This design was run with a modified .lib file in place of the original IHP SG13G2 PDK's. Gate delays, capacitances and power were changed (see the excerpt below), so these are not the results of the original IHP SG13G2. The PDK's .lef, .gds and wire RC files are unchanged.

**config.mk**
```make
export PLATFORM = ihp-sg13g2
export DESIGN_NAME = pipeline_hold_scheduler_flat
export DESIGN_NICKNAME = d
export VERILOG_FILES = /design/src/rtl/pipeline_hold_scheduler_if.sv /design/src/rtl/pipeline_hold_scheduler.sv /design/src/flat_wrapper.sv
export SDC_FILE = /design/constraint.sdc
export NUM_CORES = 1
export LEC_CHECK = 0
export ABC_AREA = 1
export BUFFER_PORTS_ARGS = -buffer_cell sg13g2_buf_2
export CAP_MARGIN = 10
export CELL_PAD_IN_SITES_DETAIL_PLACEMENT = 1
export CELL_PAD_IN_SITES_GLOBAL_PLACEMENT = 1
export CORE_MARGIN = 20
export CORE_UTILIZATION = 35
export DETAILED_ROUTE_END_ITERATION = 8
export LIB_FILES = /design/modified/sg13g2_stdcell_typ_1p20V_25C.lib
export MAX_ROUTING_LAYER = Metal4
export PLACE_DENSITY = 0.76
export SETUP_SLACK_MARGIN = 0.5
export SLEW_MARGIN = 15
export SYNTH_ARGS = -nofsm -noshare
export SYNTH_HDL_FRONTEND = slang
export SYNTH_SLANG_ARGS = --single-unit
```
**constraint.sdc**
```tcl
create_clock -name clk -period 2.2 [get_ports clk]
set_clock_uncertainty 0.15 [all_clocks]
set_input_delay 0.11 -clock clk [delete_from_list [all_inputs] [get_ports clk]]
set_output_delay 0.11 -clock clk [all_outputs]
set_load 0.05 [all_outputs]
```
**src/rtl/pipeline_hold_scheduler_if.sv**
```systemverilog
// Handshake, hold and error-reporting bundle between the adder pipeline
// environment (master) and the hold scheduler (slave).
interface pipeline_hold_scheduler_if #(
  parameter int LAYERS = 7,
  parameter int CNT_W  = 8
);
  logic              in_valid;
  logic              in_ready;
  logic              out_ready;
  logic              out_valid;
  logic [LAYERS-1:0] error_signals;
  logic [LAYERS-1:0] hold_signals;
  logic              alarm;
  logic              locked;
  logic [4:0]        err_layer;
  logic [CNT_W-1:0]  err_count;
  logic [CNT_W-1:0]  drop_count;

  modport master (
    output in_valid, out_ready, error_signals,
    input  in_ready, out_valid, hold_signals, alarm, locked,
           err_layer, err_count, drop_count
  );

  modport slave (
    input  in_valid, out_ready, error_signals,
    output in_ready, out_valid, hold_signals, alarm, locked,
           err_layer, err_count, drop_count
  );
endinterface

```
**src/rtl/pipeline_hold_scheduler.sv**
```systemverilog
// Hold-signal sequencer for an N-layer parity-protected adder pipeline:
// ready/valid backpressure, token tracking, error drop/drain and lockout.
module pipeline_hold_scheduler #(
  parameter int LAYERS  = 7,
  parameter int MAX_ERR = 3,
  parameter int CNT_W   = 8
) (
  input  logic                    clk,
  input  logic                    rst,
  pipeline_hold_scheduler_if.slave bus
);

  typedef enum logic [1:0] {RUN, STALL, DRAIN, LOCKED} state_t;

  localparam logic [CNT_W-1:0] CNT_MAX = '1;

  state_t             state, state_next;
  logic [LAYERS-1:0]  valid, valid_next;
  logic [LAYERS-1:0]  adv;
  logic [LAYERS-1:0]  flagged;
  logic               active;
  logic               err_event;
  logic [5:0]         flag_num;
  logic [4:0]         flag_low;
  logic [CNT_W:0]     err_inc;
  logic [CNT_W+6:0]   drop_sum;

  logic               alarm;
  logic [4:0]         err_layer;
  logic [CNT_W-1:0]   err_count;
  logic [CNT_W-1:0]   drop_count;

  // A layer advances if any layer at or above it has a hole, or the sink takes.
  always_comb begin
    logic room;
    room = bus.out_ready;
    for (int i = LAYERS - 1; i >= 0; i--) begin
      room   = room | ~valid[i];
      adv[i] = room;
    end
  end

  always_comb begin
    flagged   = bus.error_signals & valid;
    active    = (state == RUN) || (state == DRAIN);
    err_event = active && (|flagged);
    flag_num  = '0;
    flag_low  = '0;
    for (int i = LAYERS - 1; i >= 0; i--) begin
      if (flagged[i]) begin
        flag_num = flag_num + 6'd1;
        flag_low = 5'(i);
      end
    end
    err_inc  = {1'b0, err_count} + {{CNT_W{1'b0}}, 1'b1};
    drop_sum = {7'd0, drop_count} + {{(CNT_W + 1){1'b0}}, flag_num};
  end

  // Next-state and token movement.
  always_comb begin
    // NOTE: combinational blocks use blocking '=' and assign every output a default
    // first, so no path leaves a variable unassigned and no latch is inferred.
    state_next = state;
    valid_next = valid;
    if (err_event) begin
      valid_next = valid & ~flagged;
      state_next = (int'(err_inc) >= MAX_ERR) ? LOCKED : STALL;
    end else begin
      unique case (state)
        RUN, DRAIN: begin
          if (adv[0]) valid_next[0] = (state == RUN) && bus.in_valid;
          for (int i = 1; i < LAYERS; i++) begin
            if (adv[i]) valid_next[i] = valid[i-1];
          end
          if (state == DRAIN && valid == '0) state_next = RUN;
        end
        STALL:   state_next = DRAIN;
        LOCKED:  state_next = LOCKED;
        default: state_next = RUN;
      endcase
    end
  end

  // Handshake outputs. Gated by rst so holds are asserted the moment reset rises.
  always_comb begin
    bus.hold_signals = '1;
    bus.in_ready     = 1'b0;
    bus.out_valid    = 1'b0;
    if (!rst && !err_event && active) begin
      bus.hold_signals = ~adv;
      bus.in_ready     = (state == RUN) && adv[0];
      bus.out_valid    = valid[LAYERS-1];
    end
  end

  // NOTE: sequential state uses non-blocking '<=' so every register samples
  // pre-edge values regardless of statement order.
  always_ff @(posedge clk or posedge rst) begin
    if (rst) begin
      state      <= RUN;
      valid      <= '0;
      alarm      <= 1'b0;
      err_layer  <= '0;
      err_count  <= '0;
      drop_count <= '0;
    end else begin
      state <= state_next;
      valid <= valid_next;
      alarm <= err_event;
      if (err_event) begin
        err_layer <= flag_low;
        if (err_count != CNT_MAX) err_count <= err_inc[CNT_W-1:0];
        drop_count <= (drop_sum > {7'd0, CNT_MAX}) ? CNT_MAX : drop_sum[CNT_W-1:0];
      end
    end
  end

  assign bus.alarm      = alarm;
  assign bus.locked     = (state == LOCKED);
  assign bus.err_layer  = err_layer;
  assign bus.err_count  = err_count;
  assign bus.drop_count = drop_count;

endmodule

```
**src/flat_wrapper.sv**
```systemverilog
// flat-port wrapper written by rule: the top's interface ports become plain ports
module pipeline_hold_scheduler_flat 
#(
  parameter int LAYERS  = 7,
  parameter int MAX_ERR = 3,
  parameter int CNT_W   = 8
)
  (clk, rst, bus_in_valid, bus_out_ready, bus_error_signals, bus_in_ready, bus_out_valid, bus_hold_signals, bus_alarm, bus_locked, bus_err_layer, bus_err_count, bus_drop_count);
  pipeline_hold_scheduler_if #(.LAYERS(LAYERS), .CNT_W(CNT_W)) bus_i ();
  input  logic clk;
  input  logic rst;
  input wire logic [$bits(bus_i.in_valid)-1:0] bus_in_valid;
  input wire logic [$bits(bus_i.out_ready)-1:0] bus_out_ready;
  input wire logic [$bits(bus_i.error_signals)-1:0] bus_error_signals;
  output wire logic [$bits(bus_i.in_ready)-1:0] bus_in_ready;
  output wire logic [$bits(bus_i.out_valid)-1:0] bus_out_valid;
  output wire logic [$bits(bus_i.hold_signals)-1:0] bus_hold_signals;
  output wire logic [$bits(bus_i.alarm)-1:0] bus_alarm;
  output wire logic [$bits(bus_i.locked)-1:0] bus_locked;
  output wire logic [$bits(bus_i.err_layer)-1:0] bus_err_layer;
  output wire logic [$bits(bus_i.err_count)-1:0] bus_err_count;
  output wire logic [$bits(bus_i.drop_count)-1:0] bus_drop_count;
  assign bus_i.in_valid = bus_in_valid;
  assign bus_i.out_ready = bus_out_ready;
  assign bus_i.error_signals = bus_error_signals;
  assign bus_in_ready = bus_i.in_ready;
  assign bus_out_valid = bus_i.out_valid;
  assign bus_hold_signals = bus_i.hold_signals;
  assign bus_alarm = bus_i.alarm;
  assign bus_locked = bus_i.locked;
  assign bus_err_layer = bus_i.err_layer;
  assign bus_err_count = bus_i.err_count;
  assign bus_drop_count = bus_i.drop_count;
  pipeline_hold_scheduler #(.LAYERS(LAYERS), .MAX_ERR(MAX_ERR), .CNT_W(CNT_W)) u_core (.clk(clk), .rst(rst), .bus(bus_i));
endmodule
```
**ihp-sg13g2_excerpts/config.mk**
```make
# Some lines of ihp-sg13g2/config.mk
# The design's config.mk overrides what is set with ?=.
export DONT_USE_CELLS += \
sg13g2_lgcp_1 \
sg13g2_sighold \
sg13g2_slgcp_1 \
sg13g2_dfrbp_2
export IO_PLACER_V ?= Metal2
export IO_PLACER_H ?= Metal3
export MIN_ROUTING_LAYER    ?= Metal2
export MAX_ROUTING_LAYER    ?= Metal5
```
**ihp-sg13g2_excerpts/tech.lef**
```lef
# Some lines of ihp-sg13g2/lef/sg13g2_tech.lef
LAYER Metal2
  TYPE ROUTING ;
  DIRECTION VERTICAL ;
  PITCH 0.48 ;
  WIDTH 0.20 ;
END Metal2
LAYER Metal3
  TYPE ROUTING ;
  DIRECTION HORIZONTAL ;
  PITCH 0.42 ;
  WIDTH 0.20 ;
END Metal3
LAYER Metal4
  TYPE ROUTING ;
  DIRECTION VERTICAL ;
  PITCH 0.48 ;
  WIDTH 0.20 ;
END Metal4
LAYER Metal5
  TYPE ROUTING ;
  DIRECTION HORIZONTAL ;
  PITCH 0.42 ;
  WIDTH 0.20 ;
END Metal5
# Some lines of ihp-sg13g2/lef/sg13g2_stdcell.lef
SITE CoreSite
  CLASS CORE ;
  SIZE 0.48 BY 3.78 ;
END CoreSite
```
**ihp-sg13g2_excerpts/setRC.tcl**
```tcl
# Some lines of ihp-sg13g2/setRC.tcl
# kohm/um and pF/um, for estimates until the routed wires are extracted.
set_layer_rc -layer Metal2 -resistance 2.53519E-03 -capacitance 1.69121E-04
set_layer_rc -layer Metal3 -resistance 1.54329E-03 -capacitance 1.82832E-04
set_layer_rc -layer Metal4 -resistance 6.31424E-04 -capacitance 1.66454E-04
set_layer_rc -layer Metal5 -resistance 6.84051E-04 -capacitance 8.57431E-05
set_wire_rc -signal -resistance 2.07259E-03 -capacitance 1.73072E-04
set_wire_rc -clock -resistance 2.48603E-03 -capacitance 1.44812E-04
```
**ihp-sg13g2_excerpts/modified/cells.lib**
```liberty
/* modified .lib (not the original values) */
/* Excerpt of the modified library that the flow read. Cells: for some kinds of gate, the type with
   the most total area after synthesis of the first run. It also covers part of the worst setup path
   after synthesis of the first run. Delay tables are given for some arcs of that path, cut to the
   rows and columns near its slews and loads. Of an arc's conditions, only those that set its delay
   on the path are kept. Further tables are examples, with their first few index points only.
   Everything else is left out. */
/* /design/modified/sg13g2_stdcell_typ_1p20V_25C.lib (modified) */
library (sg13g2_stdcell_typ_1p20V_25C) {
  delay_model : table_lookup;
  capacitive_load_unit (1,pf);
  leakage_power_unit : "1pW";
  time_unit : "1ns";
  voltage_unit : "1V";
  nom_voltage : 1.2;
  power_lut_template (POWER_7x7ds1) {
    variable_1 : input_transition_time;
    variable_2 : total_output_net_capacitance;
  }
  lu_table_template (TIMING_DELAY_7x7ds1) {
    variable_1 : input_net_transition;
    variable_2 : total_output_net_capacitance;
  }
  power_lut_template (passive_POWER_7x1ds1) {
    variable_1 : input_transition_time;
  }
  cell (sg13g2_a21o_1) {
    area : 12.7008;
    cell_leakage_power : 151.964;
    pin (X) {
      direction : "output";
      function : "((A1*A2)+B1)";
      max_capacitance : 0.3;
      timing () {
        related_pin : "A1";
        timing_sense : positive_unate;
        timing_type : combinational;
        cell_rise (TIMING_DELAY_7x7ds1) {
          index_1 ("0.0186, 0.0966");
          index_2 ("0.001, 0.0234");
          values ( \
            "0.0993455, 0.186296", \
            "0.143471, 0.230575" \
          );
        }
      }
    }
    pin (A1) {
      direction : "input";
      capacitance : 0.00266323;
      rise_capacitance : 0.00265578;
      fall_capacitance : 0.00267069;
    }
    pin (A2) {
      direction : "input";
      capacitance : 0.00275119;
      rise_capacitance : 0.00279436;
      fall_capacitance : 0.00270801;
    }
    pin (B1) {
      direction : "input";
      capacitance : 0.002579;
      rise_capacitance : 0.00264204;
      fall_capacitance : 0.00251596;
    }
  }
  cell (sg13g2_and3_1) {
    area : 12.7008;
    cell_leakage_power : 87.9972;
    pin (X) {
      direction : "output";
      function : "(A*B*C)";
      max_capacitance : 0.3;
      timing () {
        related_pin : "A";
        timing_sense : positive_unate;
        timing_type : combinational;
        cell_rise (TIMING_DELAY_7x7ds1) {
          index_1 ("0.0186, 0.0966, 0.174");
          index_2 ("0.001, 0.0234, 0.039");
          values ( \
            "0.0602333, 0.11089, 0.140346", \
            "0.081539, 0.132538, 0.162186", \
            "0.0970488, 0.149076, 0.178739" \
          );
        }
      }
    }
    pin (A) {
      direction : "input";
      capacitance : 0.00266251;
      rise_capacitance : 0.00265503;
      fall_capacitance : 0.00266997;
    }
    pin (B) {
      direction : "input";
      capacitance : 0.00264013;
      rise_capacitance : 0.00268436;
      fall_capacitance : 0.0025959;
    }
    pin (C) {
      direction : "input";
      capacitance : 0.0026486;
      rise_capacitance : 0.00270544;
      fall_capacitance : 0.00259177;
    }
  }
  cell (sg13g2_buf_1) {
    area : 7.2576;
    cell_leakage_power : 80.5314;
    pin (X) {
      direction : "output";
      function : "A";
      max_capacitance : 0.3;
      timing () {
        related_pin : "A";
        timing_sense : positive_unate;
        timing_type : combinational;
        cell_rise (TIMING_DELAY_7x7ds1) {
          index_1 ("0.0186, 0.0966");
          index_2 ("0.001, 0.0234, 0.039");
          values ( \
            "0.0372757, 0.0864863, 0.119168", \
            "0.0622307, 0.111921, 0.144656" \
          );
        }
      }
    }
    pin (A) {
      direction : "input";
      capacitance : 0.00224076;
      rise_capacitance : 0.0022698;
      fall_capacitance : 0.00221171;
    }
  }
  cell (sg13g2_dfrbpq_1) {
    area : 48.9888;
    cell_leakage_power : 372.677;
    pin (Q) {
      direction : "output";
      function : "IQ";
      max_capacitance : 0.3;
      timing () {
        related_pin : "CLK";
        timing_sense : non_unate;
        timing_type : rising_edge;
        cell_fall (TIMING_DELAY_7x7ds1) {
          index_1 ("0.0186, 0.0966, 0.174");
          index_2 ("0.0234, 0.039");
          values ( \
            "0.207027, 0.241294", \
            "0.244384, 0.278787", \
            "0.269386, 0.303751" \
          );
        }
      }
    }
    pin (CLK) {
      direction : "input";
      capacitance : 0.00249271;
      rise_capacitance : 0.00267242;
      fall_capacitance : 0.00228306;
      internal_power () {
        rise_power (passive_POWER_7x1ds1) {
          index_1 ("0.0186, 0.0966, 0.174");
          values ( \
            "0.0102735, 0.00991427, 0.00993882" \
          );
        }
      }
    }
    pin (D) {
      direction : "input";
      capacitance : 0.00127766;
      rise_capacitance : 0.00126858;
      fall_capacitance : 0.00128675;
    }
    pin (RESET_B) {
      direction : "input";
      capacitance : 0.00457799;
      rise_capacitance : 0.00458693;
      fall_capacitance : 0.00457054;
    }
    ff (IQ,IQN) {
      clear : "RESET_B'";
      clocked_on : "CLK";
      next_state : "D";
    }
  }
  cell (sg13g2_inv_1) {
    area : 5.4432;
    cell_leakage_power : 33.3917;
    pin (Y) {
      direction : "output";
      function : "!(A)";
      max_capacitance : 0.3;
    }
    pin (A) {
      direction : "input";
      capacitance : 0.00306817;
      rise_capacitance : 0.00312354;
      fall_capacitance : 0.00301281;
    }
  }
  cell (sg13g2_inv_8) {
    area : 18.144;
    pin (Y) {
      direction : "output";
      function : "!(A)";
      max_capacitance : 2.4;
      timing () {
        related_pin : "A";
        timing_sense : negative_unate;
        timing_type : combinational;
        cell_rise (TIMING_DELAY_7x7ds1) {
          index_1 ("0.0186, 0.0966, 0.174");
          index_2 ("0.001, 0.1872");
          values ( \
            "0.0155151, 0.0803965", \
            "0.0285471, 0.120664", \
            "0.0347731, 0.15263" \
          );
        }
      }
    }
    pin (A) {
      direction : "input";
      capacitance : 0.0240222;
      rise_capacitance : 0.0244517;
      fall_capacitance : 0.0235928;
    }
  }
  cell (sg13g2_nand2_1) {
    area : 7.2576;
    cell_leakage_power : 56.8719;
    pin (Y) {
      direction : "output";
      function : "!(A*B)";
      max_capacitance : 0.3;
      internal_power () {
        related_pin : "B";
        rise_power (POWER_7x7ds1) {
          index_1 ("0.0186, 0.0966");
          index_2 ("0.001, 0.0234");
          values ( \
            "0.00203324, 0.00218702", \
            "0.00187423, 0.00204513" \
          );
        }
      }
    }
    pin (A) {
      direction : "input";
      capacitance : 0.00386715;
      rise_capacitance : 0.00392304;
      fall_capacitance : 0.00381125;
    }
    pin (B) {
      direction : "input";
      capacitance : 0.00399068;
      rise_capacitance : 0.00414868;
      fall_capacitance : 0.00383267;
    }
  }
  cell (sg13g2_nand3_1) {
    area : 9.072;
    pin (Y) {
      direction : "output";
      function : "!(A*B*C)";
      max_capacitance : 0.3;
      timing () {
        related_pin : "A";
        timing_sense : negative_unate;
        timing_type : combinational;
        cell_fall (TIMING_DELAY_7x7ds1) {
          index_1 ("0.0186, 0.0966");
          index_2 ("0.001, 0.0234, 0.039");
          values ( \
            "0.0298721, 0.122565, 0.185848", \
            "0.047206, 0.147615, 0.211258" \
          );
        }
      }
    }
    pin (A) {
      direction : "input";
      capacitance : 0.00385889;
      rise_capacitance : 0.00390709;
      fall_capacitance : 0.00381069;
    }
    pin (B) {
      direction : "input";
      capacitance : 0.00403272;
      rise_capacitance : 0.00417398;
      fall_capacitance : 0.00389145;
    }
    pin (C) {
      direction : "input";
      capacitance : 0.00399209;
      rise_capacitance : 0.00415434;
      fall_capacitance : 0.00382984;
    }
  }
  cell (sg13g2_nor2_1) {
    area : 7.2576;
    cell_leakage_power : 39.8033;
    pin (Y) {
      direction : "output";
      function : "!(A+B)";
      max_capacitance : 0.3;
      timing () {
        related_pin : "A";
        timing_sense : negative_unate;
        timing_type : combinational;
        cell_rise (TIMING_DELAY_7x7ds1) {
          index_1 ("0.0186, 0.0966");
          index_2 ("0.001, 0.0234");
          values ( \
            "0.0364947, 0.150438", \
            "0.0570812, 0.177515" \
          );
        }
      }
      timing () {
        related_pin : "B";
        timing_sense : negative_unate;
        timing_type : combinational;
        cell_rise (TIMING_DELAY_7x7ds1) {
          index_1 ("0.0186, 0.0966");
          index_2 ("0.001, 0.0234, 0.039");
          values ( \
            "0.030836, 0.146059, 0.22444", \
            "0.0507369, 0.176774, 0.255241" \
          );
        }
      }
    }
    pin (A) {
      direction : "input";
      capacitance : 0.00349678;
      rise_capacitance : 0.00346401;
      fall_capacitance : 0.00352956;
    }
    pin (B) {
      direction : "input";
      capacitance : 0.00335692;
      rise_capacitance : 0.00344169;
      fall_capacitance : 0.00327214;
    }
  }
  cell (sg13g2_nor2_2) {
    area : 10.8864;
    pin (Y) {
      direction : "output";
      function : "!(A+B)";
      max_capacitance : 0.3;
      timing () {
        related_pin : "B";
        timing_sense : negative_unate;
        timing_type : combinational;
        cell_fall (TIMING_DELAY_7x7ds1) {
          index_1 ("0.0186, 0.0966");
          index_2 ("0.001, 0.0234");
          values ( \
            "0.0171887, 0.041421", \
            "0.033611, 0.0757333" \
          );
        }
      }
    }
    pin (A) {
      direction : "input";
      capacitance : 0.00667382;
      rise_capacitance : 0.00662124;
      fall_capacitance : 0.0067264;
    }
    pin (B) {
      direction : "input";
      capacitance : 0.00644497;
      rise_capacitance : 0.00661379;
      fall_capacitance : 0.00627614;
    }
  }
  cell (sg13g2_o21ai_1) {
    area : 9.072;
    cell_leakage_power : 108.91;
    pin (Y) {
      direction : "output";
      function : "!((A1+A2)*B1)";
      max_capacitance : 0.3;
      timing () {
        related_pin : "B1";
        timing_sense : negative_unate;
        timing_type : combinational;
        when : "(!A1 * A2)";
        cell_fall (TIMING_DELAY_7x7ds1) {
          index_1 ("0.0966, 0.174");
          index_2 ("0.039, 0.0648, 0.108");
          values ( \
            "0.156492, 0.228785, 0.349723", \
            "0.182454, 0.255972, 0.376885" \
          );
        }
      }
      internal_power () {
        related_pin : "B1";
        rise_power (POWER_7x7ds1) {
          index_1 ("0.0186, 0.0966, 0.174");
          index_2 ("0.001, 0.0234, 0.039");
          values ( \
            "0.0017434, 0.00227209, 0.00226424", \
            "0.00158552, 0.00202911, 0.00206923", \
            "0.00173816, 0.0018802, 0.00202057" \
          );
        }
      }
    }
    pin (A1) {
      direction : "input";
      capacitance : 0.00384357;
      rise_capacitance : 0.00394917;
      fall_capacitance : 0.00373797;
    }
    pin (A2) {
      direction : "input";
      capacitance : 0.00380828;
      rise_capacitance : 0.0040214;
      fall_capacitance : 0.00359517;
    }
    pin (B1) {
      direction : "input";
      capacitance : 0.00365898;
      rise_capacitance : 0.00376157;
      fall_capacitance : 0.00355639;
    }
  }
  cell (sg13g2_tielo) {
    area : 7.2576;
    cell_leakage_power : 44.543;
    pin (L_LO) {
      direction : "output";
      function : "0";
    }
  }
  cell (sg13g2_xnor2_1) {
    area : 14.5152;
    cell_leakage_power : 136.337;
    pin (Y) {
      direction : "output";
      function : "!(A^B)";
      max_capacitance : 0.3;
      timing () {
        related_pin : "A";
        timing_sense : non_unate;
        timing_type : combinational;
        cell_rise (TIMING_DELAY_7x7ds1) {
          index_1 ("0.0186, 0.0966");
          index_2 ("0.001, 0.0234");
          values ( \
            "0.0435169, 0.149132", \
            "0.0655502, 0.174866" \
          );
        }
      }
    }
    pin (A) {
      direction : "input";
      capacitance : 0.00500339;
      rise_capacitance : 0.00503293;
      fall_capacitance : 0.00497385;
    }
    pin (B) {
      direction : "input";
      capacitance : 0.0045286;
      rise_capacitance : 0.00454755;
      fall_capacitance : 0.00450964;
    }
  }
}
```
Results with the modified .lib:
---- Word level (Yosys, flattened, before mapping) ----
Index checks and enable logic that the tools add are counted.
cells by class
  eq/ne operators ......................... 5
  add/subtract/negate cells ............... 8
  bitwise operators ....................... 18
  multiplexer cells ....................... 31
  reduce and logical (&&, ||, !) cells .... 29
  magnitude comparators ................... 2
operators by type and width
  kind                 number
  $mux 6               6
  $add 6x1->6 const B  5
  $mux 3               7
  $mux 7               3
  $reduce_and 2->1     8
  $reduce_bool 2->1    8
  $gt 15x8->1 const B  1
  $and 7x7->7          2
  $not 7->7            2
  $mux 1               10
  $add 8x1->9 const B  1
  $add 8x6->9          1
  $ge 9x2->1 const B   1
  $mux 8               1
  $ne 8x8->1 const B   1
  $logic_not 7->1      1
  $not 1->1            7
  $or 1x1->1           7
  $reduce_or 7->1      1
  $logic_and 1x1->1    6
  $mux 2               3
  $pmux 2 s3           1
  $eq 2x2->1 const B   2
  $ne 3x1->1 const B   1
  6 further kinds      7
word-level totals
  output and inout port bits .............. 32
  bits in registers ....................... 31

---- Logic depth before layout (Yosys ltp) ----
Gate-level depths: netlist of the first run.
  depth in word-level cells ............... 17
  gate-level depth with buffers ........... 23
  depth with buffers taken out ............ 23

---- Worst setup path after synthesis of the first run ----
No wires, ideal clock.
  path type ............................... reg-to-output
  start ................................... register u_core.valid[2]
  end ..................................... output port bus_in_ready
  cell stages (with the launch flop) ...... 12
  required time ........................... 1940 ps
  arrival time ............................ 1665 ps
  slack ................................... 275 ps
  path buffers ............................ 0
  cells stage by stage .................... dfrbpq_1 -> inv_8 -> nor2_2 -> nor2_1 -> nand3_1 -> nor2_1 -> inv_1 -> nor2_1 -> inv_1 -> nor2_2 -> o21ai_1 -> nor3_1
on the way
  word-level cells in the longest chain between the ends .. 7
  elaborated cells between the ends (all ways) .. 12
  classes of those cells .................. 1 x mux; 5 x bitwise; 6 x reduce/logical
ends and longest elaborated chain
  element                          line                            RTL
  from (decl)                      pipeline_hold_scheduler.sv:18   logic [LAYERS-1:0] valid, valid_next;
  from (signal assigned)           pipeline_hold_scheduler.sv:108  valid <= valid_next;
  $and 7x7->7                      pipeline_hold_scheduler.sv:44   flagged = bus.error_signals & valid;
  $reduce_or 7->1                  pipeline_hold_scheduler.sv:46   err_event = active && (|flagged);
  $logic_and 1x1->1                pipeline_hold_scheduler.sv:46
  $logic_not 1->1                  pipeline_hold_scheduler.sv:89   if (!rst && !err_event && active) begin
  $logic_and 1x1->1 (2 in series)  pipeline_hold_scheduler.sv:89
  $mux 1 *                         pipeline_hold_scheduler.sv:89
  to (decl)                        flat_wrapper.sv:15              output wire logic [$bits(bus_i.in_ready)-1:0] bus_in_ready;
Mark *: on every way between the ends. The rest lies on a longest branch, timed or not.

---- Worst setup path after layout of the first run ----
  start ................................... register u_core.valid[6]
  end ..................................... register u_core.drop_count[6] (netlist: u_core.bus.drop_count[6])
on the way
  word-level cells in the longest chain between the ends .. 17
  elaborated cells between the ends (all ways) .. 19
  classes of those cells .................. 7 x add/sub; 1 x order compare; 8 x mux; 1 x bitwise; 2 x reduce/logical
ends and longest elaborated chain
  element               line                            RTL
  $and 7x7->7 *         pipeline_hold_scheduler.sv:44
  $mux 1                pipeline_hold_scheduler.sv:50   if (flagged[i]) begin
  $add 1x1->2           pipeline_hold_scheduler.sv:51   flag_num = flag_num + 6'd1;
  $mux 6                pipeline_hold_scheduler.sv:50
  $add 6x1->6           pipeline_hold_scheduler.sv:51
  $mux 6                pipeline_hold_scheduler.sv:50
  $add 6x1->6           pipeline_hold_scheduler.sv:51
  $mux 6                pipeline_hold_scheduler.sv:50
  $add 6x1->6           pipeline_hold_scheduler.sv:51
  $mux 6                pipeline_hold_scheduler.sv:50
  $add 6x1->6           pipeline_hold_scheduler.sv:51
  $mux 6                pipeline_hold_scheduler.sv:50
  $add 6x1->6           pipeline_hold_scheduler.sv:51
  $mux 6                pipeline_hold_scheduler.sv:50
  $add 8x6->9           pipeline_hold_scheduler.sv:56   drop_sum = {7'd0, drop_count} + {{(CNT_W + 1){1'b0}}, flag_num};
  $gt 15x8->1           pipeline_hold_scheduler.sv:113  drop_count <= (drop_sum > {7'd0, CNT_MAX}) ? CNT_MAX : drop_sum[CNT_W-1:0];
  $mux 8                pipeline_hold_scheduler.sv:113
  to (signal assigned)  pipeline_hold_scheduler.sv:113
  to (decl)             pipeline_hold_scheduler.sv:31   logic [CNT_W-1:0] drop_count;
Marked as above.
A chain may end at the register's enable or synchronous reset.

---- Cells and area after synthesis of the first run, for the excerpt's cell types ----
instances and area
  library cell      number  area of all instances (µm²)
  dfrbpq_1          29      1420.7
  nand2_1           50      362.9
  o21ai_1           35      317.5
  inv_1             53      288.5
  nor2_1            26      188.7
  nand3_1           16      145.2
  xnor2_1           6       87.1
  nor2_2            5       54.4
  a21o_1            3       38.1
  buf_1             3       21.8
  inv_8             1       18.1
  and3_1            1       12.7
  tielo             1       7.3
  other types (12)  42      444.5
  all cells         271     3407.4

---- Worst setup path after synthesis of the first run, arc by arc ----
No wires, ideal clock.
start of the path
  path type ............................... reg-to-output
  clock arrival at the launching flip-flop .. 0.0000 ns
arcs
  library cell  timing arc  transitions  slew at the input (ns)  load (pF)  cell delay (ns)  arrival at the output (ns)
  dfrbpq_1      CLK->Q      rise->fall   0.0000                  0.0274     0.2070           0.2070
  inv_8         A->Y        fall->rise   0.0898                  0.0182     0.0357           0.2427
  nor2_2        B->Y        rise->fall   0.0280                  0.0174     0.0385           0.2812
  nor2_1        A->Y        fall->rise   0.0313                  0.0077     0.0741           0.3552
  nand3_1       A->Y        rise->fall   0.0723                  0.0063     0.0649           0.4202
  nor2_1        B->Y        fall->rise   0.0569                  0.0113     0.0962           0.5164
  inv_1         A->Y        rise->fall   0.1023                  0.0144     0.0839           0.6003
  nor2_1        B->Y        fall->rise   0.0613                  0.0172     0.1292           0.7295
  inv_1         A->Y        rise->fall   0.1398                  0.0200     0.1168           0.8463
  nor2_2        B->Y        fall->rise   0.0851                  0.0275     0.1223           0.9686
  o21ai_1       B1->Y       rise->fall   0.1174                  0.0532     0.2036           1.1721
  nor3_1        C->Y        fall->rise   0.2163                  0.0500     0.4929           1.6650
at the end point
  arrival time ............................ 1.6650 ns
  required time ........................... 1.9400 ns
  slack ................................... 0.2750 ns

Results with the modified .lib:
==> results by group, run 1 <==
Run status
  – Status: completed

Synth
  – Sequential-to-total area share from yosys stat: 41.7%
  – Cells after Synth: 271
  – Post-synth top flop: dfrbpq_1
  – Synthesized area: between 0.003 and 0.004 mm^2
  – Library cells used by synthesis: 25
  – Synthesized flop and latch total: 29
  – Mean Syn Cell Area: 12.6 um^2
  – Synthesis Warnings: 1

Worst setup path
  – Startpoint types: flop
  – CP Capture Type: flop
  – Cell repeated most along the worst path: nand2_2
  – Critical Path RT: approximately 2100 ps
  – Crit-path leading delay family: simple AND/OR/NAND/NOR gates
  – Worst-path cell chain: nand2_2, nand3_1, nand3_1, nand3_1, nand2_2, nand2_2, nand3_1, nand3_1, nand2_1, buf_1, nand2_1, nand2_2, nor2b_2, o21ai_1, nand2_2, nand2_2, nand2_2, inv_2, nand3_1, nand2_1, inv_1
  – Slowest stage cell, crit path: dfrbpq_2
  – WS Path Type: reg2reg
  – Worst EP arrival: between 1500 and 2000 ps
  – Worst Path Buf+Inv: 3
  – Max stage delay on crit path: 200 ps
  – CP Max Fanout: 4

Global routing
  – Global-route wire length before repair: approximately 12 mm
  – Vias in the first global route: between 2000 and 2500
  – Overall routing resource usage: 7.78%
  – Largest net degree at the start of global routing: 9
  – GRT overflow: 0
  – Antenna violations before repair: 0

STA
  – Final setup violation count: 0
  – Fin crit share: approximately 74%
  – Rel. slew slack: about nine tenths
  – Max-fanout violation count: 0
  – Max frequency: 612 MHz
  – RSZ-0062 raised after global routing: true
  – Final hold viol count: 0
  – Hold WS: approximately 9.5 ps
  – Slew @ Worst Pin: 288 ps
  – Setup_tns: 0 ps
  – Slew Viols, Final: 0
  – Final worst setup slack: about 560 ps
  – Period minus WS final: 1640 ps

Power
  – Maximum vdd ir drop: between 0.006 and 0.007 V
  – P_leak: about 0.23 uW
  – PwrDens: 630 mW/mm^2

Cells and area
  – Synthesis-to-finish area growth: 23.5%
  – Fin nets: 353
  – Most frequent cells in the layout: 44 x nand2_1, 43 x inv_1, 41 x buf_2
  – Share of layout cells above drive strength 1: a little under a third
  – Fillers: 723
  – Non-filler cells, final: ~340
  – ANT cells: 0
  – Commonest non-fill, non-tap cell in the layout: nand2_1

CTS
  – CTS Sinks: 29
  – H-Tree Depth: 3
  – Clock root buffer: buf_4
  – Worst-skew pair later-pin latency: around 160 ps
  – TritonCTS clock tree: built
  – Num CTS Buffers: 9
  – Worst-path clk slew: ~30 ps
  – Max Root-Sink Buffers: 2

Floorplan
  – # Taps: 0
  – Chip width: 139 um
  – Chip height: between 100 and 150 um
  – Starting Density: about 37%
  – Ports: 43
  – Die area: around 0.019 mm^2
  – Rows: 25
  – Core Footprint: slightly above 0.009 mm^2

Placement
  – GP Congestion: about 0.62
  – Hpwl dp: between 6 and 7 mm
  – Placed cells: between 300 and 400
  – Buffers on Ports: 40
  – Place WS: roughly 410 ps

Job
  – Maxcap violations: 0

Route
  – Routed WL: around 7.9 mm
  – Vias: between 1500 and 2000
  – Antenna Violating Nets Remaining: 0
  – Drt initial violations: just over 100
  – TritonRoute pass-1 iters: 4
  – Vias/cell: between 5 and 6
  – DR WL/cell: between 20 and 25 um
  – Post-route DRC: 0

Min path
  – HP Class: in2reg
logic make-up (layout without fill, tap and decap cells):
group / count (synthesis) / after routing / share of synthesized area, %
other: 1 / 2 / 0.213
buffers and inverters: 61 / 132 / 10.6
DFF: 29 / 29 / 41.7
xor gates and xnor gates: 9 / 9 / 3.83
AOI/OAI and AO/OA: 44 / 44 / 12.1
and+or+nand+nor: 127 / 127 / 31.5
final cells by class:
cell class / count / area [um^2] / area share (%)
multi-input cells: 180 / 1680 / 40.0
flip-flops and latches: 29 / 1430 / 34.0
repair buffers: 62 / 557 / 13.2
inverters: 58 / 365 / 8.67
clock buffers: 12 / 158 / 3.75
tie cells: 2 / 14.5 / 0.345
Yosys cell counts (3+ instances only):
library cell	n	area share (%)
a21o_1	3	1.1
inv_1	53	8.5
nand4_1	6	1.9
nand2_1	50	11
nand2b_1	3	0.80
nand2_2	12	3.8
o21ai_1	35	9.3
a21oi_1	4	1.1
dfrbpq_1	29	42
buf_1	3	0.64
nand3_1	16	4.3
xor2_1	3	1.3
nor3_1	3	0.80
inv_2	3	0.64
xnor2_1	6	2.6
nor2_1	26	5.5
nor2_2	5	1.6
worst paths after layout:
path,startpoint,endpoint,slack [ps],cells after the start
setup / recovery,u_core.valid[6]$_DFFE_PP0P_,u_core.bus.drop_count[6]$_DFFE_PP0P_,560,21
hold / removal,bus_error_signals[6],u_core.valid[6]$_DFFE_PP0P_,10,4
setup reg to reg,u_core.valid[6]$_DFFE_PP0P_,u_core.bus.drop_count[6]$_DFFE_PP0P_,560,21
hold reg to reg,u_core.bus.err_layer[0]$_DFFE_PP0P_,u_core.bus.err_layer[0]$_DFFE_PP0P_,120,2
max in group asynchronous,rst,u_core.bus.err_layer[1]$_DFFE_PP0P_,1470,4
min in group asynchronous,rst,u_core.state[1]$_DFFE_PP0P_,100,2
power breakdown:
part	internal (uW)	switching, uW
combinational	404	944
clock	163	130
sequential	900	108
metrics by stage:
step	utilization [%]	instance area, um^2	power (uW)
after global placement	41.1	3820	2260
final	45.2	4210	2650
after global routing	45.2	4210	2820
after detailed placement	41.1	3820	2290
after floorplan	-	3430	1940
after CTS	43.7	4060	2610
state kept, by name (all words and copies together), names as in the netlist:
name	flops
u_core.bus.drop_count	8
u_core.bus.err_layer	3
u_core.state	2
u_core.bus.err_count	8
u_core.valid	7
u_core.bus.alarm	1
worst min-delay path, delay by kind of cell:
family                 cells  cell delay, ps
buffers and inverters      1              60
AO/OA/AOI/OAI              3             110
metal layers:
layer / routed length (um) / global-route usage [%] / vias up
Metal1: - / - / 1009
Metal2: 4470 / 14.5 / 861
Metal3: 3290 / 8.55 / 34
Metal4: 142 / 0 / 0
Metal5: 0 / - / -
timing repair:
action	4_1_cts	5_1_grt
resized for setup	7	26
hold buffers	1	0
setup endpoints to repair	12	22
pin swaps	2	18
hold endpoints to repair	1	0
setup buffers	4	9
Power figures use the tool's default switching activity.
==> run 2, diff against run 1 <==
- clock period: 2.2 -> 1.6 ns (I/O delays scaled with it)
Results with the modified .lib:
==> run 2 against run 1 <==
Effect of this change: the flow now finishes with violations (negative setup slack); cell area rose by 38%; clock power rose by 55%; worst setup slack got worse by 900 ps; sequential power increased by 39%; flip-flop and latch count stayed put; largest cell class is now non-clock buffers.
==> results by group, run 2 (synthesis results as in run 1) <==
STA
  – Slew @ Worst Pin: 334 ps (+46.3 ps)
  – Period minus WS final: 1930 ps (+297 ps)
  – Rel. slew slack: 86.7% (-1.8 points)
  – RSZ-0062 raised after global routing: true
  – Slew Viols, Final: 0 (unchanged)
  – Setup_tns: -2610 ps (-2610 ps)
  – Final worst setup slack: -332 ps (-897 ps)
  – Final setup violation count: 12 (+12)
  – Max-fanout violation count: 0 (unchanged)
  – Fin crit share: 121% (+46 points)
  – Max frequency: 518 MHz (-15%)
  – Final hold viol count: 0 (unchanged)

Floorplan
  – Core Footprint: 0.00930 mm^2 (unchanged)
  – Chip width: 139 um (unchanged)
  – Chip height: 139 um (unchanged)
  – Rows: 25 (unchanged)
  – Ports: 43 (unchanged)
  – # Taps: 0 (unchanged)
  – Die area: 0.0192 mm^2 (unchanged)
  – Starting Density: 36.6% (unchanged)

Worst setup path
  – WS Path Type: reg2reg
  – Critical Path RT: 1510 ps (-590 ps)
  – CP Capture Type: flop
  – Worst EP arrival: 1840 ps (+310 ps)
  – Startpoint types: flop
  – CP Max Fanout: 4 (unchanged)

CTS
  – CTS Sinks: 29 (unchanged)
  – Worst-skew pair later-pin latency: 170 ps (about the same)
  – H-Tree Depth: 3 (unchanged)
  – Clock root buffer: buf_4
  – Max Root-Sink Buffers: 2 (unchanged)
  – Worst-path clk slew: 30 ps (about the same)
  – Num CTS Buffers: 9 (unchanged)
  – TritonCTS clock tree: built

Power
  – P_leak: 0.150 uW (-34%)
  – Sequential Power Share: 27.4% (-11 points)
  – Switch share: 44.6% (-0.052 points)
  – Internal power: 2840 uW (+93%)
  – Maximum vdd ir drop: 0.00805 V (+33%)
  – Sw Pwr: 2280 uW (+93%)
  – Total power: 5120 uW (+93%)
  – Clock Power Share: 8.8% (-2.3 points)
  – PwrDens: 880 mW/mm^2 (+40%)
  – Gate power share: 63.8% (+13 points)

Global routing
  – Global Route Metal3 Usage: 11.2% (+2.7 points)
  – Metal2 usage: 25.6% (+11 points)
  – GRT overflow: 0 (unchanged)
  – Global routing's busiest layer: Metal2
  – Overall routing resource usage: 12.4% (+4.6 points)
  – Global-route wire length before repair: 19.0 mm (+56%)
  – Antenna violations before repair: 0 (unchanged)
  – Metal4 Track Usage GR: 0.725% (+0.72 points)
  – Vias in the first global route: 2599 (+29%)
  – Largest net degree at the start of global routing: 9 (unchanged)

Route
  – Drt initial violations: 224 (+120%)
  – Antenna Violating Nets Remaining: 0 (unchanged)
  – DR WL/cell: 31.3 um (+36%)
  – TritonRoute pass-1 iters: 4 (unchanged)
  – Routed WL: 14.8 mm (+88%)
  – Post-route DRC: 0 (unchanged)
  – Vias: 2808 (+47%)
  – Vias/cell: 5.92 (+6.7%)

Job
  – Maxcap violations: 0 (unchanged)

Placement
  – GP Congestion: 0.600 (-2.9%)
  – Cell Area, Placed: 0.00396 mm^2 (+3.4%)
  – Buffers on Ports: 40 (unchanged)
  – Hpwl dp: 6.24 mm (-1.1%)
  – Placed cells: 323 (+1.9%)

Cells and area
  – Final Core Density: 62.6% (+17 points)
  – Synthesis-to-finish area growth: 70.7%
  – Post-route cell area: 0.00582 mm^2 (+38%)
  – Fin nets: 481 (+36%)
  – ANT cells: 0 (unchanged)
  – Fillers: 694 (-4.0%)
  – Most frequent cells in the layout: 98 x buf_1, 65 x buf_2, 35 x nand2_1, 35 x o21ai_1, 33 x inv_1
  – Share of layout cells above drive strength 1: 40.7% (+9.2 points)
  – Biggest registers after layout: u_core.bus.drop_count (8), u_core.bus.err_count (8), u_core.valid (7)
  – Commonest non-fill, non-tap cell in the layout: buf_1
  – Non-filler cells, final: 474 (+38%)

Min path
  – HP Class: in2reg

Run status
  – Failing checks: negative setup slack
  – Status: complete, but fails checks
[run 2: layout make-up]
| type | instances | area, um^2 | share of cell area, % |
|---|---|---|---|
| tie cells | 2 | 14.5 | 0.250 |
| multi-input cells | 180 | 1790 | 30.8 |
| repair buffers | 190 | 1980 | 34.1 |
| flip-flops and latches | 29 | 1440 | 24.7 |
| clock buffers | 15 | 180 | 3.09 |
| inverters | 58 | 412 | 7.08 |
[run 2: through the flow]
step | hold WS, ps | setup slack [ps]
floorplan | 50.0 | 55.1
global placement | 101 | 60.7
detailed placement | 110 | -32.6
CTS | 3.40 | 30.4
global route | 28.0 | -398
finish | 34.6 | -332
[run 2: final timing paths]
check / to / slack, ps / depth (start not counted) / from
worst max register to register: u_core.bus.drop_count[5]$_DFFE_PP0P_ / -330 / 21 / u_core.valid[5]$_DFFE_PP0P_
worst min-delay path: u_core.bus.err_layer[1]$_DFFE_PP0P_ / 30 / 5 / bus_error_signals[6]
worst max-delay path: u_core.bus.drop_count[5]$_DFFE_PP0P_ / -330 / 21 / u_core.valid[5]$_DFFE_PP0P_
max in group asynchronous: u_core.bus.drop_count[5]$_DFFE_PP0P_ / 900 / 4 / rst
min in group asynchronous: u_core.state[0]$_DFFE_PP0P_ / 170 / 3 / rst
worst min register to register: u_core.bus.err_layer[1]$_DFFE_PP0P_ / 140 / 2 / u_core.bus.err_layer[1]$_DFFE_PP0P_
[run 2: power by group through the flow]
stage          Clock, uW  Combinational, uW  Sequential, uW
6_report             453               3270            1400
3_5_place_dp           0               1850            1400
4_1_cts              439               2740            1380
5_1_grt              488               3440            1420
3_3_place_gp           0               1810            1390
2_1_floorplan          0               1120            1630
[run 2: worst max-delay path, cell delays in order, from the launching register on]
cell and delay [ps]:
dfrbpq_2 200, nand2_2 80, nor2_2 110, nand2_2 80, nand3_1 70, buf_1 70, nand3_1 110, nand3_1 50
buf_4 80, nand3_1 80, nand2_1 70, nand2_1 70, nand2_2 40, nor2b_2 30, o21ai_1 130, nand2_2 70
nand2_2 50, buf_1 60, nand4_1 110, nand2_1 50, nand2_1 40, nand2_1 20
[run 2: metal layers]
| layer | vias to the layer above | routed length [um] | part of all wire [%] |
|---|---|---|---|
| Metal1 | 1275 | - | - |
| Metal2 | 1382 | 8310 | 56 |
| Metal3 | 151 | 5110 | 34 |
| Metal4 | 0 | 1390 | 9.4 |
| Metal5 | - | 0 | 0 |
[run 2: timing repair]
action / CTS / global route
hold buffers: 7 / 0
setup buffers: 110 / 19
resized for setup: 75 / 48
pin swaps: 28 / 26
endpoints found under the setup margin: 36 / 39
endpoints found under the hold margin: 6 / 0
==> run 3, diff against run 2 <==
- ABC_AREA: 1 -> 0
- CTS_BUF_LIST: not set -> sg13g2_buf_8
- PLACE_DENSITY: 0.76 -> 0.74
Results with the modified .lib:
==> run 3 against run 2 <==
Effect of this change: the run still ends with negative setup slack unresolved; count of clock-buffer cells in the layout down 6; maximum frequency grew 0.56%; synthesized area increased by 3.1%; register-to-register slack is essentially flat; sequential share of layout area grew 1.5 points; worst setup slack improved by 11 ps; worst hold slack got worse by 3.6 ps; first-iteration DRC count is 25% lower; global-route usage decreased by 1.8 points; critical path type unchanged; flip-flop and latch count is the same; combinational power shrank 14%; die area grew 2.2%.
==> results by group, run 3 <==
Run status
  – Status: complete, but fails checks
  – Failing checks: negative setup slack

Synth
  – Library cells used by synthesis: 33 (+32%)
  – Synth area leader: dfrbpq_1
  – Cells after Synth: 242 (-11%)
  – Leading post-synthesis cells by cell area: dfrbpq_1 40%, nand2_1 7.4%, o21ai_1 6.2%
  – Mean Syn Cell Area: 14.5 um^2 (+16%)
  – Synthesized area: 0.00351 mm^2 (+3.1%)
  – Synth cell count leaders: 36 x nand2_1, 29 x dfrbpq_1, 24 x o21ai_1
  – Synth top area share: 40.4% (-1.3 points)
  – Sequential-to-total area share from yosys stat: 40.4% (-1.3 points)
  – Most frequent cell after synthesis: nand2_1
  – Synthesized flop and latch total: 29 (unchanged)
  – Post-synth top flop: dfrbpq_1
  – Synthesis Warnings: 1 (unchanged)

Cells and area
  – Share of layout cells above drive strength 1: 31.1% (-9.6 points)
  – Synthesis-to-finish area growth: 55.1%
  – Final Core Density: 57.8% (-4.8 points)
  – Most frequent cells in the layout: 79 x buf_1, 55 x buf_2, 28 x buf_8
  – Biggest registers after layout: u_core.bus.drop_count (8), u_core.bus.err_count (8), u_core.valid (7)
  – ANT cells: 0 (unchanged)
  – Fin nets: 414 (-14%)
  – Commonest non-fill, non-tap cell in the layout: buf_1

Power
  – Gate power share: 58.9% (-4.9 points)
  – Sequential Power Share: 27.8% (+0.4 points)
  – P_leak: 0.182 uW (+21%)
  – Clock Power Share: 13.3% (+4.5 points)
  – PwrDens: 871 mW/mm^2 (-0.99%)
  – Sw Pwr: 1870 uW (-18%)
  – Internal power: 2880 uW (+1.5%)
  – Switch share: 39.4% (-5.2 points)
  – Maximum vdd ir drop: 0.0114 V (+41%)

Floorplan
  – Rows: 25 (unchanged)
  – Starting Density: 37.3% (+0.61 points)
  – Chip width: 140 um (+1.1%)
  – # Taps: 0 (unchanged)
  – Die area: 0.0197 mm^2 (+2.2%)
  – Ports: 43 (unchanged)
  – Chip height: 140 um (+1.1%)
  – Core Footprint: 0.00943 mm^2 (+1.5%)

STA
  – RSZ-0062 raised after global routing: true
  – Setup_tns: -2480 ps (+133 ps)
  – Period minus WS final: 1920 ps (-10.7 ps)
  – Fin crit share: 120% (-0.67 points)
  – Final setup violation count: 8 (-4)
  – Slew Viols, Final: 0 (unchanged)
  – Final hold viol count: 0 (unchanged)
  – Final worst setup slack: -321 ps (+10.7 ps)
  – Rel. slew slack: 90.9% (+4.2 points)
  – Max frequency: 520 MHz (+0.56%)
  – Slew @ Worst Pin: 228 ps (-106 ps)
  – Max-fanout violation count: 0 (unchanged)

Worst setup path
  – Startpoint types: flop
  – Worst Path Buf+Inv: 5 (+2)
  – CP Capture Type: flop
  – Worst EP arrival: 1780 ps (-60 ps)
  – Slowest stage cell, crit path: a221oi_1
  – Cell repeated most along the worst path: buf_1
  – Max stage delay on crit path: 210 ps (about the same)
  – WS Path Type: reg2reg
  – CP Max Fanout: 5 (+1)
  – Worst setup path start: u_core.valid[6]$_DFFE_PP0P_
  – Worst-path cell chain: buf_1, nand2_1, xnor2_1, xor2_1, buf_1, a221oi_1, buf_1, nor3_1, nand3_1, a221oi_1, buf_2, nor3_2, buf_2, mux2_1
  – Worst r2r src: u_core.valid[6]$_DFFE_PP0P_
  – Crit-path leading delay family: buffers and inverters
  – Critical Path RT: 1460 ps (-50 ps)

Route
  – Post-route DRC: 0 (unchanged)
  – Routed WL: 11.8 mm (-21%)
  – TritonRoute pass-1 iters: 4 (unchanged)
  – Vias: 2516 (-10%)
  – Antenna Violating Nets Remaining: 0 (unchanged)
  – DR WL/cell: 28.8 um (-7.8%)
  – Drt initial violations: 168 (-25%)
  – Vias/cell: 6.17 (+4.1%)

Global routing
  – Antenna violations before repair: 0 (unchanged)
  – GRT overflow: 0 (unchanged)
  – Global-route wire length before repair: 16.6 mm (-13%)
  – Vias in the first global route: 2431 (-6.5%)
  – Largest net degree at the start of global routing: 9 (unchanged)
  – Overall routing resource usage: 10.6% (-1.8 points)

CTS
  – H-Tree Depth: 3 (unchanged)
  – TritonCTS clock tree: built
  – Clock root buffer: buf_8
  – Num CTS Buffers: 9 (unchanged)
  – CTS Sinks: 29 (unchanged)
  – Worst-skew pair later-pin latency: 130 ps (-40 ps)
  – Worst-path clk slew: 20 ps (about the same)
  – Max Root-Sink Buffers: 2 (unchanged)

Placement
  – Buffers on Ports: 40 (unchanged)
  – GP Congestion: 0.616 (+2.6%)
  – Hpwl dp: 7.20 mm (+15%)

Job
  – Maxcap violations: 0 (unchanged)

Min path
  – HP Class: in2async
## run 3: layer usage
metal   wire length [um]  up-vias  track usage, %
Metal5                 0        -               -
Metal4              1090        0               0
Metal3              4200      151            10.2
Metal2              6470     1164            21.8
Metal1                 -     1201               -
## run 3: power groups by stage
stage / sequential (uW) / combinational [uW] / clock [uW]
after global routing: 1330 / 2980 / 671
after CTS: 1320 / 2380 / 638
after global placement: 1310 / 1890 / 0
after floorplan: 1460 / 1190 / 0
after detailed placement: 1320 / 1940 / 0
final: 1320 / 2800 / 632
## run 3: worst register-to-register path, stage delays in order, from the launching register on
cell and delay (ps):
dfrbpq_2 180, buf_1 70, nand2_1 60, xnor2_1 100, xor2_1 170, buf_1 100
a221oi_1 60, buf_1 90, nor3_1 200, nand3_1 130, a221oi_1 210, buf_2 120
nor3_2 40, buf_2 60, mux2_1 80
## run 3: what timing repair did
item                       CTS  global route
gates resized for setup     50            35
setup endpoints to repair   36            38
setup buffers               29            19
hold buffers                 3             0
pin swaps                   22            31
hold endpoints to repair     2             0
## run 3: final timing paths
path	depth (start not counted)	end	slack [ps]
max in group asynchronous	4	u_core.bus.alarm$_DFF_PP0_	890
min in group clk	4	u_core.valid[6]$_DFFE_PP0P_	60
min reg2reg	2	u_core.bus.err_layer[0]$_DFFE_PP0P_	150
max reg2reg	14	u_core.bus.drop_count[6]$_DFFE_PP0P_	-320
max	14	u_core.bus.drop_count[6]$_DFFE_PP0P_	-320
min	2	u_core.bus.err_layer[2]$_DFFE_PP0P_	30
## run 3: final cells by class
class / count / area (um^2)
inverters: 9 / 56.2
clock buffers: 9 / 212
clock inverters: 7 / 38.1
fillers: 681 / 3980
repair buffers: 158 / 1630
tie cells: 2 / 14.5
flip-flops and latches: 29 / 1430
multi-input cells: 194 / 2070
## run 3: cell families (layout without fill, tap and decap cells)
| group | after synthesis | count (layout) | share of synthesized area [%] |
|---|---|---|---|
| AND/OR/NAND/NOR | 122 | 122 | 31.5 |
| other | 1 | 2 | 0.207 |
| XOR/XNOR | 13 | 13 | 5.37 |
| flip-flops | 29 | 29 | 40.4 |
| AO/OA/AOI/OAI | 53 | 53 | 15.4 |
| buffers and inverters | 18 | 183 | 4.03 |
| multiplexers | 6 | 6 | 3.10 |
## run 3: through the flow
step	instance area, um^2	worst slack (ps)	hold slack [ps]	power, uW	instances
CTS	5140	-159	11.1	4330	389
floorplan	3610	-130	48.5	2660	243
finish	5450	-321	31.0	4750	408
global placement	4350	-140	113	3200	341
detailed placement	4350	-197	117	3250	341
global route	5450	-419	42.4	4980	408
